File: config.mk
export PLATFORM = ihp-sg13g2
export DESIGN_NAME = song_sequencer_flat
export DESIGN_NICKNAME = d
export VERILOG_FILES = /design/src/rtl/song_sequencer_if.sv /design/src/rtl/song_sequencer.sv /design/src/flat_wrapper.sv
export SDC_FILE = /design/constraint.sdc
export NUM_CORES = 1
export LEC_CHECK = 0
export ABC_AREA = 1
export BUFFER_PORTS_ARGS = -buffer_cell sg13g2_buf_4
export CAP_MARGIN = 20
export CELL_PAD_IN_SITES_DETAIL_PLACEMENT = 1
export CELL_PAD_IN_SITES_GLOBAL_PLACEMENT = 1
export CORE_MARGIN = 30
export CORE_UTILIZATION = 33
export DETAILED_ROUTE_END_ITERATION = 10
export PLACE_DENSITY_LB_ADDON = 0.1
export SYNTH_ARGS = -nofsm -noshare
export SYNTH_HDL_FRONTEND = slang
export SYNTH_SLANG_ARGS = --single-unit
File: constraint.sdc
create_clock -name clk -period 0.8 [get_ports clk]
set_input_delay 0.12 -clock clk [delete_from_list [all_inputs] [get_ports clk]]
set_output_delay 0.12 -clock clk [all_outputs]
set_load 0.05 [all_outputs]
File: src/rtl/song_sequencer_if.sv
// song_sequencer_if: play control, song ROM port and note-player handshake
interface song_sequencer_if #(parameter int NOTE_IDX_W = 5);
  logic                  play;
  logic [1:0]            song;
  logic [NOTE_IDX_W+1:0] rom_addr;
  logic [11:0]           rom_data;
  logic [5:0]            note_to_load;
  logic [5:0]            duration_to_load;
  logic                  load_new_note;
  logic                  done_with_note;
  logic                  song_done;
  modport master (
    output play, song, rom_data, done_with_note,
    input  rom_addr, note_to_load, duration_to_load, load_new_note, song_done
  );
  modport slave (
    input  play, song, rom_data, done_with_note,
    output rom_addr, note_to_load, duration_to_load, load_new_note, song_done
  );
endinterface

File: src/rtl/song_sequencer.sv
// song_sequencer: walks a song ROM and feeds notes to the note player; SONG_END_MARKER_EN ends a song on a zero duration
module song_sequencer #(parameter int NOTE_IDX_W = 5) (
  input logic             clk,
  input logic             reset,
  song_sequencer_if.slave bus
);
  typedef enum logic [2:0] {IDLE, FETCH, READ, LOAD, WAIT, DONE} state_t;
  state_t                state, state_nxt;
  logic                  play_q;
  logic [1:0]            song_q;
  logic [NOTE_IDX_W-1:0] note_idx;
  logic [5:0]            note, duration;
  logic                  load;
  logic                  start, last, end_marker;
  assign start = bus.play & ~play_q;
  assign last  = &note_idx;
`ifdef SONG_END_MARKER_EN
  assign end_marker = bus.rom_data[5:0] == 6'd0;
`else
  assign end_marker = 1'b0;
`endif
  assign bus.rom_addr         = {song_q, note_idx};
  assign bus.note_to_load     = note;
  assign bus.duration_to_load = duration;
  assign bus.load_new_note    = load;
  assign bus.song_done        = state == DONE;
  // state register
  always_ff @(posedge clk or negedge reset)
    if (!reset) state <= IDLE;
    else state <= state_nxt;
  // next state: LOAD holds while paused, WAIT advances only on done_with_note
  always_comb begin
    state_nxt = state;
    case (state)
      IDLE:    state_nxt = start ? FETCH : IDLE;
      FETCH:   state_nxt = READ;
      READ:    state_nxt = end_marker ? DONE : LOAD;
      LOAD:    state_nxt = bus.play ? WAIT : LOAD;
      WAIT:    state_nxt = bus.done_with_note ? (last ? DONE : FETCH) : WAIT;
      DONE:    state_nxt = IDLE;
      default: state_nxt = IDLE;
    endcase
  end
  // datapath: song latch, note index, captured ROM word and registered load strobe
  always_ff @(posedge clk or negedge reset)
    if (!reset) begin
      play_q   <= 1'b0;
      song_q   <= '0;
      note_idx <= '0;
      note     <= '0;
      duration <= '0;
      load     <= 1'b0;
    end else begin
      play_q <= bus.play;
      load   <= state == LOAD && bus.play;
      if (state == IDLE && start) begin
        song_q   <= bus.song;
        note_idx <= '0;
      end
      if (state == READ) begin
        note     <= bus.rom_data[11:6];
        duration <= bus.rom_data[5:0];
      end
      if (state == WAIT && bus.done_with_note && !last) note_idx <= note_idx + 1'b1;
      if (state == DONE) note_idx <= '0;
    end
endmodule

File: src/flat_wrapper.sv
// flat-port wrapper written by rule: the top's interface ports become plain ports
module song_sequencer_flat 
#(parameter int NOTE_IDX_W = 5)
  (clk, reset, bus_play, bus_song, bus_rom_data, bus_done_with_note, bus_rom_addr, bus_note_to_load, bus_duration_to_load, bus_load_new_note, bus_song_done);
  song_sequencer_if #(.NOTE_IDX_W(NOTE_IDX_W)) bus_i ();
  input logic clk;
  input logic reset;
  input wire logic [$bits(bus_i.play)-1:0] bus_play;
  input wire logic [$bits(bus_i.song)-1:0] bus_song;
  input wire logic [$bits(bus_i.rom_data)-1:0] bus_rom_data;
  input wire logic [$bits(bus_i.done_with_note)-1:0] bus_done_with_note;
  output wire logic [$bits(bus_i.rom_addr)-1:0] bus_rom_addr;
  output wire logic [$bits(bus_i.note_to_load)-1:0] bus_note_to_load;
  output wire logic [$bits(bus_i.duration_to_load)-1:0] bus_duration_to_load;
  output wire logic [$bits(bus_i.load_new_note)-1:0] bus_load_new_note;
  output wire logic [$bits(bus_i.song_done)-1:0] bus_song_done;
  assign bus_i.play = bus_play;
  assign bus_i.song = bus_song;
  assign bus_i.rom_data = bus_rom_data;
  assign bus_i.done_with_note = bus_done_with_note;
  assign bus_rom_addr = bus_i.rom_addr;
  assign bus_note_to_load = bus_i.note_to_load;
  assign bus_duration_to_load = bus_i.duration_to_load;
  assign bus_load_new_note = bus_i.load_new_note;
  assign bus_song_done = bus_i.song_done;
  song_sequencer #(.NOTE_IDX_W(NOTE_IDX_W)) u_core (.clk(clk), .reset(reset), .bus(bus_i));
endmodule
; ---- After elaboration in Yosys (flattened, before gate mapping)
; Index checks and enable logic that the tools add are counted.
[word_totals]
register_bits = 24
inputBits = 18
out_inout_bits = 21
word_cells = 31
[classes]
addsub = 1
eq_ne = 5
mux = 8
n_bitwise = 2
reduce_logical = 8
[op_table]
columns = op, count
row1 = 5-bit two-way mux, 3
row2 = 3-bit one-hot mux with 5 select lines, 1
row3 = 3-bit two-way mux, 3
row4 = 3-bit by 2-bit equality test with 1-bit output (second input constant), 2
row5 = 3-bit equality test (second input constant), 2
row6 = 5-bit by 1-bit adder with 5-bit output (second input constant), 1
row7 = 5-bit AND reduction, 1
row8 = 1-bit logical AND, 4
row9 = 3-bit by 1-bit equality test with 1-bit output (second input constant), 1
row10 = 3-bit zero test, 1
row11 = 3-bit nonzero test, 1
row12 = 1-bit AND, 1
row13 = 1-bit zero test, 1
row14 = 1-bit two-way mux, 1
row15 = 1-bit inverter, 1

; ---- Depth between registers and ports, before layout
; Gate-level depths: netlist of run 1.
[logic_depth]
word_depth = 6
mapped_depth = 6
ltp_nobuf = 6

; ---- Worst setup path after synthesis of run 1
; Ideal clock, no wire load.
[synth_timing]
path_kind = register to register
start = reg u_core.note_idx[0]
end = reg u_core.note_idx[0]
setup_time_ns = 0.119
arrival_ns = 0.836
required_ns = 0.681
path_slack_ns = -0.155
path_stages_with_launch = 7
path_buffers = 0
period_less_slack_ns = 0.955
cell_sequence = dfrbpq_1 nand2_2 nor2b_2 nand3_1 nand2_2 nand3_1 nand2_1
[synth_via]
elab_chain_len = 5
word_cells_on_any_way = 7
cone_classes = add/sub (1) / mux (2) / reduce/logical (4)
[synth_rtl]
columns = element, line_no
row1 = from (decl), song_sequencer.sv:11  ; logic [NOTE_IDX_W-1:0] note_idx;
row2 = from (signal assigned), song_sequencer.sv:64  ; if (state == WAIT && bus.done_with_note && !last) note_idx <= note_idx + 1'b1;
row3 = branches (longest 5 deep; another with 5-bit by 1-bit adder with 5-bit output), n/a
; Several ways; the timed one is not identified.
; A chain may end at the register's enable or synchronous reset.

; ---- Worst setup path in the final report of run 1
[layout_timing]
start = reg u_core.state[0]
end = reg u_core.note_idx[1]
[layout_via]
elab_chain_len = 5
word_cells_on_any_way = 9
cone_classes = eq/ne (2) / mux (2) / reduce/logical (5)
[layout_rtl]
columns = element, line_no
row1 = from (decl), song_sequencer.sv:8  ; state_t state, state_nxt;
row2 = from (signal assigned), song_sequencer.sv:30  ; else state <= state_nxt;
row3 = 3-bit equality test, song_sequencer.sv:64
row4 = 1-bit logical AND (2 in series), song_sequencer.sv:64
row5 = 5-bit two-way mux, song_sequencer.sv:64
row6 = 5-bit two-way mux, song_sequencer.sv:65  ; if (state == DONE) note_idx <= '0;
; Several ways; a longest one is shown, not always the timed one.

==> impl_metrics.env, run 1 <==
export IMPL_synth_compound_area_frac=0.01462
export IMPL_dieArea_sq_mm=0.01825
export IMPL_max_cap_viol_count=0
export IMPL_path_class="flop to flop"
export IMPL_dr_pass1_iters=4
export IMPL_use_metal2=0.08291
export IMPL_cts_sinks=24
export IMPL_metal2_length_mm=2.562
export IMPL_layout_drive_gt1_share=0.4967
export IMPL_clkPwrFrac=0.106
export IMPL_fin_skew_ps=1.348
export IMPL_wl_metal4_um=41
export IMPL_failed_checks="setup timing"
export IMPL_ys_types=16
export IMPL_ys_warn_count=1
export IMPL_finalPower_mw=5.130
export IMPL_grtUsagemetal3=0.05400
export IMPL_wl_metal3_mm=1.840
export IMPL_area_growth_pct=48.64
export IMPL_clockRootBuffer="buf_4"
export IMPL_rsz0062_at_grt="true"
export IMPL_initial_core_util=0.3484
export IMPL_vdd_drop_max_mv=5.508
export IMPL_nets=170
export IMPL_ios=39
export IMPL_rows=19
export IMPL_clk_path_buf_depth=2
export IMPL_fin_area_sq_mm=0.002767
export IMPL_layout_commonest_cell="buf_4"
export IMPL_syn_area_per_cell_sq_um=21.65
export IMPL_io_buffers=38
export IMPL_synth_seq_cells=24
export IMPL_finalWeightedCongestion=0.4919
export IMPL_fillers=347
export IMPL_numCtsBuffers=5
export IMPL_synth_xor_area_frac=0.01559
export IMPL_final_instance_count_excl_fill=153
export IMPL_cp_slowest_cell="dfrbpq_2"
export IMPL_yosys_area_share_simple=0.1754
export IMPL_pwr_share_seq=0.477
export IMPL_syn_nets=104
export IMPL_clkTransAtPathRegs_ps=50
export IMPL_grtUsageTotal=0.03344
export IMPL_ant_nets=0
export IMPL_final_cell_mix="40 x buf_4, 18 x dfrbpq_1, 15 x buf_1"
export IMPL_syn_inst=86
export IMPL_grtUsagemetal4=0
export IMPL_grt_overflow=0
export IMPL_dieHeight_um=135.1
export IMPL_grt_pass1_wl_mm=6.415
export IMPL_drtIter0Drc=30
export IMPL_fanout_violations=0
export IMPL_fin_crit_ps=878.6
export IMPL_grt_pass1_vias=919
export IMPL_cpMostUsedCell="nor2_2"
export IMPL_finalHoldViolations=0
export IMPL_placedCellCount=135
export IMPL_vias_per_cell=5.131
export IMPL_power_leakage_nw=170.9
export IMPL_timing_slew_headroom=0.9400
export IMPL_critPathMaxStageDelay_ps=190
export IMPL_setup_viol=10
export IMPL_top_usage_layer="Metal2"
export IMPL_post_dp_hpwl_mm=3.459
export IMPL_routed_wl_mm=4.444
export IMPL_grt_max_degree=9
export IMPL_synthMuxAreaShare=0.1365
export IMPL_tap_cell_count=0
export IMPL_htree_levels=2
export IMPL_power_density_mw_per_mm2=1854
export IMPL_core_area_sq_mm=0.005343
export IMPL_antenna_found_initial=0
export IMPL_crit_chain="buf_2 -> nor2_2 -> nand2_2 -> nor2_2 -> nor2_2 -> nand3_1 -> nand2_1"
export IMPL_sequential_cell_area_sq_mm=0.001187
export IMPL_synth_comb_area_leader="simple AND/OR/NAND/NOR gates"
export IMPL_max_freq_ghz=1.138
export IMPL_avgRoutedWirePerCell_um=29.05
export IMPL_start_kind="flop"
export IMPL_min_path_type="input pin to flop"
export IMPL_post_route_drc_count=0
export IMPL_finalWorstSetupSlack_ps=-78.60
export IMPL_multi_input_area_sq_um=660.4
export IMPL_end_kind="flop"
export IMPL_switchingPower_mw=1.585
export IMPL_diodes=0
export IMPL_critPathMaxFanout=5
export IMPL_cts_tree="built"
export IMPL_swShare=0.3089
export IMPL_p_int_mw=3.545
export IMPL_cp_data_required_time_ps=880
export IMPL_p_comb_frac=0.417
export IMPL_worst_pin_slew_ps=150.3
export IMPL_fp_dieW_um=135.1
export IMPL_syn_cell_area_sq_mm=0.001862
export IMPL_period_share=1.098
export IMPL_placed_area_sq_mm=0.002508
export IMPL_via_count=785
export IMPL_pre_cts_ws_ps=-7.173
export IMPL_status="finished with violations"
export IMPL_worstPathArrival_ps=960
export IMPL_clock_latency_ps=190
export IMPL_report_final_slew_viol_count=0
export IMPL_yosysSeqAreaShare=0.6316
-- cell type report --
class                           count  share of cell area
Multi-Input combinational cell     55              0.2387
Inverter                            6             0.01443
Timing Repair Buffer               60              0.2839
Sequential cell                    24              0.4289
Clock buffer                        8             0.03410
-- routing by layer --
| metal | share of wire | vias to the layer above |
|---|---|---|
| Metal1 | - | 433 |
| Metal2 | 0.58 | 346 |
| Metal3 | 0.41 | 6 |
| Metal4 | 0.0092 | 0 |
| Metal5 | 0 | - |
-- critical path, delay by kind of cell (launching register included) --
family / cells / cell delay [ps]
buf+inv: 1 / 80
flops: 1 / 190
simple gates: 6 / 500
-- power by group through the flow --
stage,logic (mW),registers (mW),clock network (mW)
2_1_floorplan,0.606,3.07,0
3_3_place_gp,1.96,2.45,0
3_5_place_dp,1.98,2.45,0
4_1_cts,2.03,2.44,0.558
5_1_grt,2.28,2.48,0.597
6_report,2.14,2.45,0.542
-- metrics by stage --
step                utilization  hold slack, ps  TNS (ps)
detailed placement       0.4693           223.5    -10.50
global placement         0.4693           224.9         0
floorplan                     -           152.2    -216.2
global route             0.5178           8.103     -1142
finish                   0.5178           22.45    -532.0
CTS                      0.4964           15.84    -193.6
-- Yosys cell counts --
cell type / count / share of area
nor2_2: 4 / 0.023
xor2_1: 2 / 0.016
nand2_1: 12 / 0.047
o21ai_1: 1 / 0.0049
nor2b_2: 2 / 0.014
inv_1: 5 / 0.015
nand3_1: 9 / 0.044
mux2_1: 14 / 0.14
nor2_1: 1 / 0.0039
a21oi_1: 2 / 0.0097
nand2b_1: 4 / 0.019
nand3b_1: 1 / 0.0068
dfrbpq_1: 24 / 0.63
nand2_2: 3 / 0.018
buf_4: 1 / 0.0078
inv_2: 1 / 0.0039
-- flip-flops by register name (all words and copies together) (netlist names) --
signal,flops
u_core.state,3
u_core.bus.duration_to_load,6
u_core.bus.load_new_note,1
u_core.song_q,2
u_core.play_q,1
u_core.note_idx,5
u_core.bus.note_to_load,6
-- timing repair --
| item | 4_1_cts | 5_1_grt |
|---|---|---|
| setup buffers | 4 | 6 |
| endpoints found under the hold margin | 0 | 0 |
| cloned | 0 | 0 |
| setup endpoints to repair | 7 | 24 |
| pin swaps | 1 | 11 |
| hold buffers | 0 | 0 |
| resized for setup | 4 | 16 |
-- cells by family (layout without fill, tap and decap cells) --
family / after synthesis / in the layout
flops: 24 / 24
mux: 14 / 14
xor+xnor: 2 / 2
buf+inv: 7 / 74
compound gates: 3 / 3
simple gates: 36 / 36
-- worst paths after layout --
| check | slack, ps | to | depth (start not counted) | from |
|---|---|---|---|---|
| max in group asynchronous | 490 | u_core.note_idx[4] | 2 | reset |
| worst min register to register | 320 | u_core.bus.note_to_load[3] | 1 | u_core.bus.note_to_load[3] |
| min in group asynchronous | 110 | u_core.bus.duration_to_load[0] | 1 | reset |
| worst max-delay path | -80 | u_core.note_idx[1] | 7 | u_core.state[0] |
| worst max register to register | -80 | u_core.note_idx[1] | 7 | u_core.state[0] |
| worst min-delay path | 20 | u_core.play_q | 1 | bus_play |
No activity file was read; power rests on OpenSTA's default activity.
==> inputs of run 2 (changes only) <==
--- a/config.mk
+++ b/config.mk
@@ -7,11 +7,11 @@
 export LEC_CHECK = 0
 export ABC_AREA = 1
 export BUFFER_PORTS_ARGS = -buffer_cell sg13g2_buf_4
-export CAP_MARGIN = 20
+export CAP_MARGIN = 40
 export CELL_PAD_IN_SITES_DETAIL_PLACEMENT = 1
 export CELL_PAD_IN_SITES_GLOBAL_PLACEMENT = 1
 export CORE_MARGIN = 30
-export CORE_UTILIZATION = 33
+export CORE_UTILIZATION = 36
 export DETAILED_ROUTE_END_ITERATION = 10
 export PLACE_DENSITY_LB_ADDON = 0.1
 export SYNTH_ARGS = -nofsm -noshare
==> run 2 against run 1 <==
  * The flow still finishes with violations (setup timing)
  * Clock power barely moved
  * Worst setup slack improved by 56 ps
  * Sequential power about the same
  * Wire length decreased by 1.6%
  * Largest power group unchanged
  * Register-to-register slack better by 60 ps
  * Clock skew rose by 2.5 ps
  * Cell area decreased by 0.79%
  * First-iteration DRC count grew 120%
  * Clock-buffer cell count unchanged
  * Critical path depth fell by 2
  * Sequential share of layout area increased by 0.34 points
==> impl_metrics.env, run 2 (synthesis results as in run 1) <==
export IMPL_grt_pass1_wl_mm=6.580
export IMPL_crit_chain="nor2_2 -> nand2_2 -> nor2_2 -> buf_1 -> mux2_1"
export IMPL_htree_levels=2
export IMPL_antenna_found_initial=0
export IMPL_initial_core_util=0.3826
export IMPL_critPathMaxStageDelay_ps=200
export IMPL_finalPower_mw=5.031
export IMPL_cts_tree="built"
export IMPL_swShare=0.3100
export IMPL_pre_cts_ws_ps=-6.980
export IMPL_worst_path_buf_inv=1
export IMPL_clockRootBuffer="buf_4"
export IMPL_grtUsagemetal3=0.05222
export IMPL_layout_drive_gt1_share=0.4803
export IMPL_clock_latency_ps=200
export IMPL_via_count=794
export IMPL_dieHeight_um=131.9
export IMPL_final_cell_mix="40 x buf_4, 18 x dfrbpq_1, 16 x buf_1"
export IMPL_max_freq_ghz=1.216
export IMPL_diodes=0
export IMPL_grt_pass1_vias=906
export IMPL_cp_data_required_time_ps=880
export IMPL_drtIter0Drc=67
export IMPL_p_comb_frac=0.404
export IMPL_layout_commonest_cell="buf_4"
export IMPL_tap_cell_count=0
export IMPL_path_class="flop to flop"
export IMPL_worstPathArrival_ps=910
export IMPL_finalWorstSetupSlack_ps=-22.20
export IMPL_post_route_drc_count=0
export IMPL_fillers=315
export IMPL_fin_skew_ps=3.818
export IMPL_pwr_share_seq=0.488
export IMPL_timing_slew_headroom=0.9341
export IMPL_rows=18
export IMPL_path_delay_family="simple AND/OR/NAND/NOR gates"
export IMPL_dr_pass1_iters=3
export IMPL_finalHoldViolations=0
export IMPL_switchingPower_mw=1.560
export IMPL_post_dp_hpwl_mm=3.477
export IMPL_start_kind="flop"
export IMPL_grtUsagemetal4=0
export IMPL_finalWeightedCongestion=0.4944
export IMPL_clk_path_buf_depth=2
export IMPL_final_util=0.5641
export IMPL_routed_wl_mm=4.371
export IMPL_core_area_sq_mm=0.004866
export IMPL_status="finished with violations"
export IMPL_clkTransAtPathRegs_ps=50
export IMPL_p_int_mw=3.471
export IMPL_cpMostUsedCell="nor2_2"
export IMPL_grtUsageTotal=0.03556
export IMPL_nets=169
export IMPL_max_cap_viol_count=0
export IMPL_end_kind="flop"
export IMPL_area_growth_pct=47.47
export IMPL_use_metal2=0.09485
export IMPL_report_final_slew_viol_count=0
export IMPL_power_leakage_nw=141.7
export IMPL_ant_nets=0
export IMPL_fin_crit_ps=822.2
export IMPL_cp_slowest_cell="dfrbpq_2"
export IMPL_failed_checks="setup timing"
export IMPL_numCtsBuffers=5
export IMPL_dieArea_sq_mm=0.01740
export IMPL_hold_buffers=0
export IMPL_fanout_violations=0
export IMPL_setup_viol=2
export IMPL_grt_max_degree=8
export IMPL_min_path_type="input pin to flop"
export IMPL_worst_pin_slew_ps=165.2
export IMPL_rsz0062_at_grt="true"
export IMPL_io_buffers=38
export IMPL_cts_sinks=24
export IMPL_period_share=1.028
export IMPL_critPathMaxFanout=4
export IMPL_ios=39
export IMPL_vdd_drop_max_mv=12.66
export IMPL_clkPwrFrac=0.108
export IMPL_whs_ps=23.94
export IMPL_avgRoutedWirePerCell_um=28.76
export IMPL_fp_dieW_um=131.9
export IMPL_vias_per_cell=5.224
export IMPL_grt_overflow=0
export IMPL_top_usage_layer="Metal2"
export IMPL_power_density_mw_per_mm2=1833
==> run 2: cell count changes in the layout (fill, tap and decap cells not counted), sizes merged <==
cell | previous run | this run
buf | 68 | 67
==> run 2: worst reg2reg max path, stage by stage (launching register included) <==
cell and delay (ps):
dfrbpq_2 200, nor2_2 80, nand2_2 60, nor2_2 110, buf_1 100, mux2_1 150
==> run 2: final cells by class <==
| type | count | area (sq um) | share of cell area |
|---|---|---|---|
| sequential | 24 | 1187 | 0.4323 |
| inverter | 6 | 38.10 | 0.01388 |
| clock buffer | 8 | 94.35 | 0.03437 |
| multi-input combinational | 55 | 651.4 | 0.2373 |
| timing repair buffer | 59 | 774.7 | 0.2822 |
==> run 2: routing by layer <==
metal	wire (um)	vias up
Metal1	-	434
Metal2	2565	354
Metal3	1782	6
Metal4	23	0
Metal5	0	-
==> run 2: worst paths after layout <==
path / startpoint / end / depth (start not counted) / slack (ps)
worst min-delay path: bus_play / u_core.play_q / 1 / 20
worst min register to register: u_core.bus.duration_to_load[3] / u_core.bus.duration_to_load[3] / 1 / 320
worst max register to register: u_core.state[0] / u_core.song_q[0] / 5 / -20
max in group asynchronous: reset / u_core.bus.duration_to_load[3] / 2 / 450
worst max-delay path: u_core.state[0] / u_core.song_q[0] / 5 / -20
min in group asynchronous: reset / u_core.bus.duration_to_load[2] / 1 / 120
==> run 2: per-stage QoR <==
step	instance area (sq um)	TNS (ps)	cells
final	2745	-42.88	152
after floorplan	1869	-216.2	86
after detailed placement	2493	-13.02	134
after global placement	2493	0	134
after CTS	2625	0	144
after global routing	2745	-502.9	152
==> run 2: repair_timing <==
action / CTS / global route
pin swaps: 0 / 5
setup buffers: 2 / 8
gates cloned: 0 / 0
resized for setup: 5 / 13
endpoints found under the setup margin: 11 / 20
==> run 2: power by group through the flow <==
| stage | combinational [mW] | sequential, mW | clock (mW) |
|---|---|---|---|
| 2_1_floorplan | 0.606 | 3.07 | 0 |
| 3_3_place_gp | 1.94 | 2.45 | 0 |
| 3_5_place_dp | 1.95 | 2.46 | 0 |
| 4_1_cts | 1.98 | 2.46 | 0.562 |
| 5_1_grt | 2.16 | 2.49 | 0.605 |
| 6_report | 2.03 | 2.45 | 0.543 |
==> inputs of run 3 (changes only) <==
--- a/config.mk
+++ b/config.mk
@@ -10,7 +10,6 @@
 export CAP_MARGIN = 40
 export CELL_PAD_IN_SITES_DETAIL_PLACEMENT = 1
 export CELL_PAD_IN_SITES_GLOBAL_PLACEMENT = 1
-export CORE_MARGIN = 30
 export CORE_UTILIZATION = 36
 export DETAILED_ROUTE_END_ITERATION = 10
 export PLACE_DENSITY_LB_ADDON = 0.1
==> run 3 against run 2 <==
  * The run still ends with setup timing unresolved
  * Via count increased by 2.3%
  * Die area decreased by 34%
  * Power increased by 0.54%
  * Non-clock buffer count increased by 4
  * Utilization increased by 0.93 points
  * Clock skew decreased by 0.70 ps
==> impl_metrics.env, run 3 (synthesis results as in run 1) <==
export IMPL_diodes=0
export IMPL_fin_skew_ps=3.118
export IMPL_dieHeight_um=106.9
export IMPL_path_class="flop to flop"
export IMPL_grtUsagemetal3=0.07397
export IMPL_metal2_length_mm=2.201
export IMPL_vias_per_cell=5.205
export IMPL_core_area_sq_mm=0.004866
export IMPL_crit_chain="nand2_2 -> nor2b_2 -> buf_1 -> buf_1 -> xor2_1 -> nand2_1 -> nand2_1"
export IMPL_startpoint="u_core.note_idx[1]"
export IMPL_wl_metal4_um=11
export IMPL_r2r_end="u_core.note_idx[3]"
export IMPL_multi_input_area_sq_um=647.7
export IMPL_worstPathArrival_ps=900
export IMPL_fanout_violations=0
export IMPL_final_cell_mix="40 x buf_4, 20 x buf_1, 18 x dfrbpq_1"
export IMPL_status="finished with violations"
export IMPL_clock_latency_ps=190
export IMPL_tap_cell_count=0
export IMPL_report_final_slew_viol_count=0
export IMPL_wl_metal3_mm=1.554
export IMPL_failed_checks="setup timing"
export IMPL_start_kind="flop"
export IMPL_use_metal2=0.1306
export IMPL_finalPower_mw=5.058
export IMPL_timing_slew_headroom=0.9414
export IMPL_antenna_found_initial=0
export IMPL_numCtsBuffers=5
export IMPL_drtIter0Drc=47
export IMPL_cp_data_required_time_ps=880
export IMPL_layout_commonest_cell="buf_4"
export IMPL_max_freq_ghz=1.218
export IMPL_fillers=309
export IMPL_placed_area_sq_mm=0.002493
export IMPL_nets=173
export IMPL_period_share=1.026
export IMPL_routed_wl_mm=3.767
export IMPL_ant_nets=0
export IMPL_finalWorstSetupSlack_ps=-20.72
export IMPL_path_delay_family="simple AND/OR/NAND/NOR gates"
export IMPL_power_density_mw_per_mm2=1813
export IMPL_avgRoutedWirePerCell_um=24.15
export IMPL_cts_tree="built"
export IMPL_worst_path_buf_inv=2
export IMPL_crit_cells=7
export IMPL_finalWeightedCongestion=0.5084
export IMPL_min_path_type="input pin to flop"
export IMPL_initial_core_util=0.3826
export IMPL_htree_levels=2
export IMPL_grtUsagemetal4=0
export IMPL_finalHoldViolations=0
export IMPL_critPathMaxStageDelay_ps=190
export IMPL_dr_pass1_iters=4
export IMPL_post_route_drc_count=0
export IMPL_setup_viol=8
export IMPL_clk_path_buf_depth=2
export IMPL_via_count=812
export IMPL_fp_dieW_um=106.9
export IMPL_endpoint="u_core.note_idx[3]"
export IMPL_end_kind="flop"
export IMPL_dieArea_sq_mm=0.01143
export IMPL_fin_crit_ps=820.7
export IMPL_final_util=0.5735
export IMPL_grt_pass1_vias=923
export IMPL_top_usage_layer="Metal2"
export IMPL_rows=18
export IMPL_hold_path_startpoint="bus_play"
export IMPL_fin_area_sq_mm=0.002791
export IMPL_r2r_start="u_core.note_idx[1]"
export IMPL_power_leakage_nw=137.9
export IMPL_io_buffers=38
export IMPL_grtUsageTotal=0.04941
export IMPL_max_cap_viol_count=0
export IMPL_worst_r2r_cell_count=7
export IMPL_worst_pin_slew_ps=146.9
export IMPL_setup_tns_ps=-95.84
export IMPL_sequential_cell_area_sq_mm=0.001187
export IMPL_cp_slowest_cell="dfrbpq_2"
export IMPL_cts_sinks=24
export IMPL_ios=39
export IMPL_grt_pass1_wl_mm=6.091
export IMPL_area_growth_pct=49.90
export IMPL_rsz0062_at_grt="true"
export IMPL_clkTransAtPathRegs_ps=50
export IMPL_vdd_drop_max_mv=8.466
export IMPL_clockRootBuffer="buf_4"
export IMPL_final_instance_count_excl_fill=156
export IMPL_placedCellCount=134
export IMPL_post_dp_hpwl_mm=2.988
export IMPL_layout_drive_gt1_share=0.4679
export IMPL_r2r_slack_ps=-20
export IMPL_grt_max_degree=9
export IMPL_critPathMaxFanout=3
export IMPL_hold_buffers=0
export IMPL_grt_overflow=0
run 3: changes by cell type in the layout (fill, tap and decap cells not counted), sizes merged:
cell	before	now
buf	67	71
run 3: per-stage QoR:
stage	setup slack, ps	hold WS, ps
final	-20.72	29.74
after global routing	-118.4	12.19
after CTS	-18.62	24.64
after detailed placement	-52.09	227.8
after global placement	-32.75	227.9
after floorplan	-54.19	152.2
run 3: metal layers:
metal | part of all wire | vias up
Metal5 | 0 | -
Metal3 | 0.41 | 3
Metal1 | - | 445
Metal2 | 0.58 | 364
Metal4 | 0.0029 | 0
run 3: layout make-up:
type | instances | area share
Timing Repair Buffer | 63 | 0.2932
Inverter | 6 | 0.01560
Multi-Input combinational cell | 55 | 0.2321
Sequential cell | 24 | 0.4252
Clock buffer | 8 | 0.03381
run 3: where the power goes:
part           internal [mW]  switching, mW  total [mW]
registers               2.28          0.175        2.45
clock network          0.272          0.253       0.526
logic                  0.985           1.10        2.08
total                   3.53           1.52        5.06
run 3: how the worst min path moves through the flow:
stage                               end  slack (ps)  depth (start not counted)
after floorplan           u_core.play_q         150                          0
after global placement    u_core.play_q         230                          1
after detailed placement  u_core.play_q         230                          1
after CTS                 u_core.play_q          20                          1
after global routing      u_core.play_q          10                          1
final                     u_core.play_q          30                          1
run 3: timing repair:
item | in CTS | in global routing
setup buffers | 6 | 8
endpoints found under the setup margin | 6 | 23
pin swaps | 3 | 4
resized for setup | 4 | 14
hold endpoints to repair | 0 | 0
run 3: worst register-to-register path: cells and delay by family (launching register included):
family | cells | stage delay (ps)
XOR/XNOR | 1 | 120
buffers and inverters | 2 | 160
flip-flops | 1 | 190
AND/OR/NAND/NOR | 4 | 230
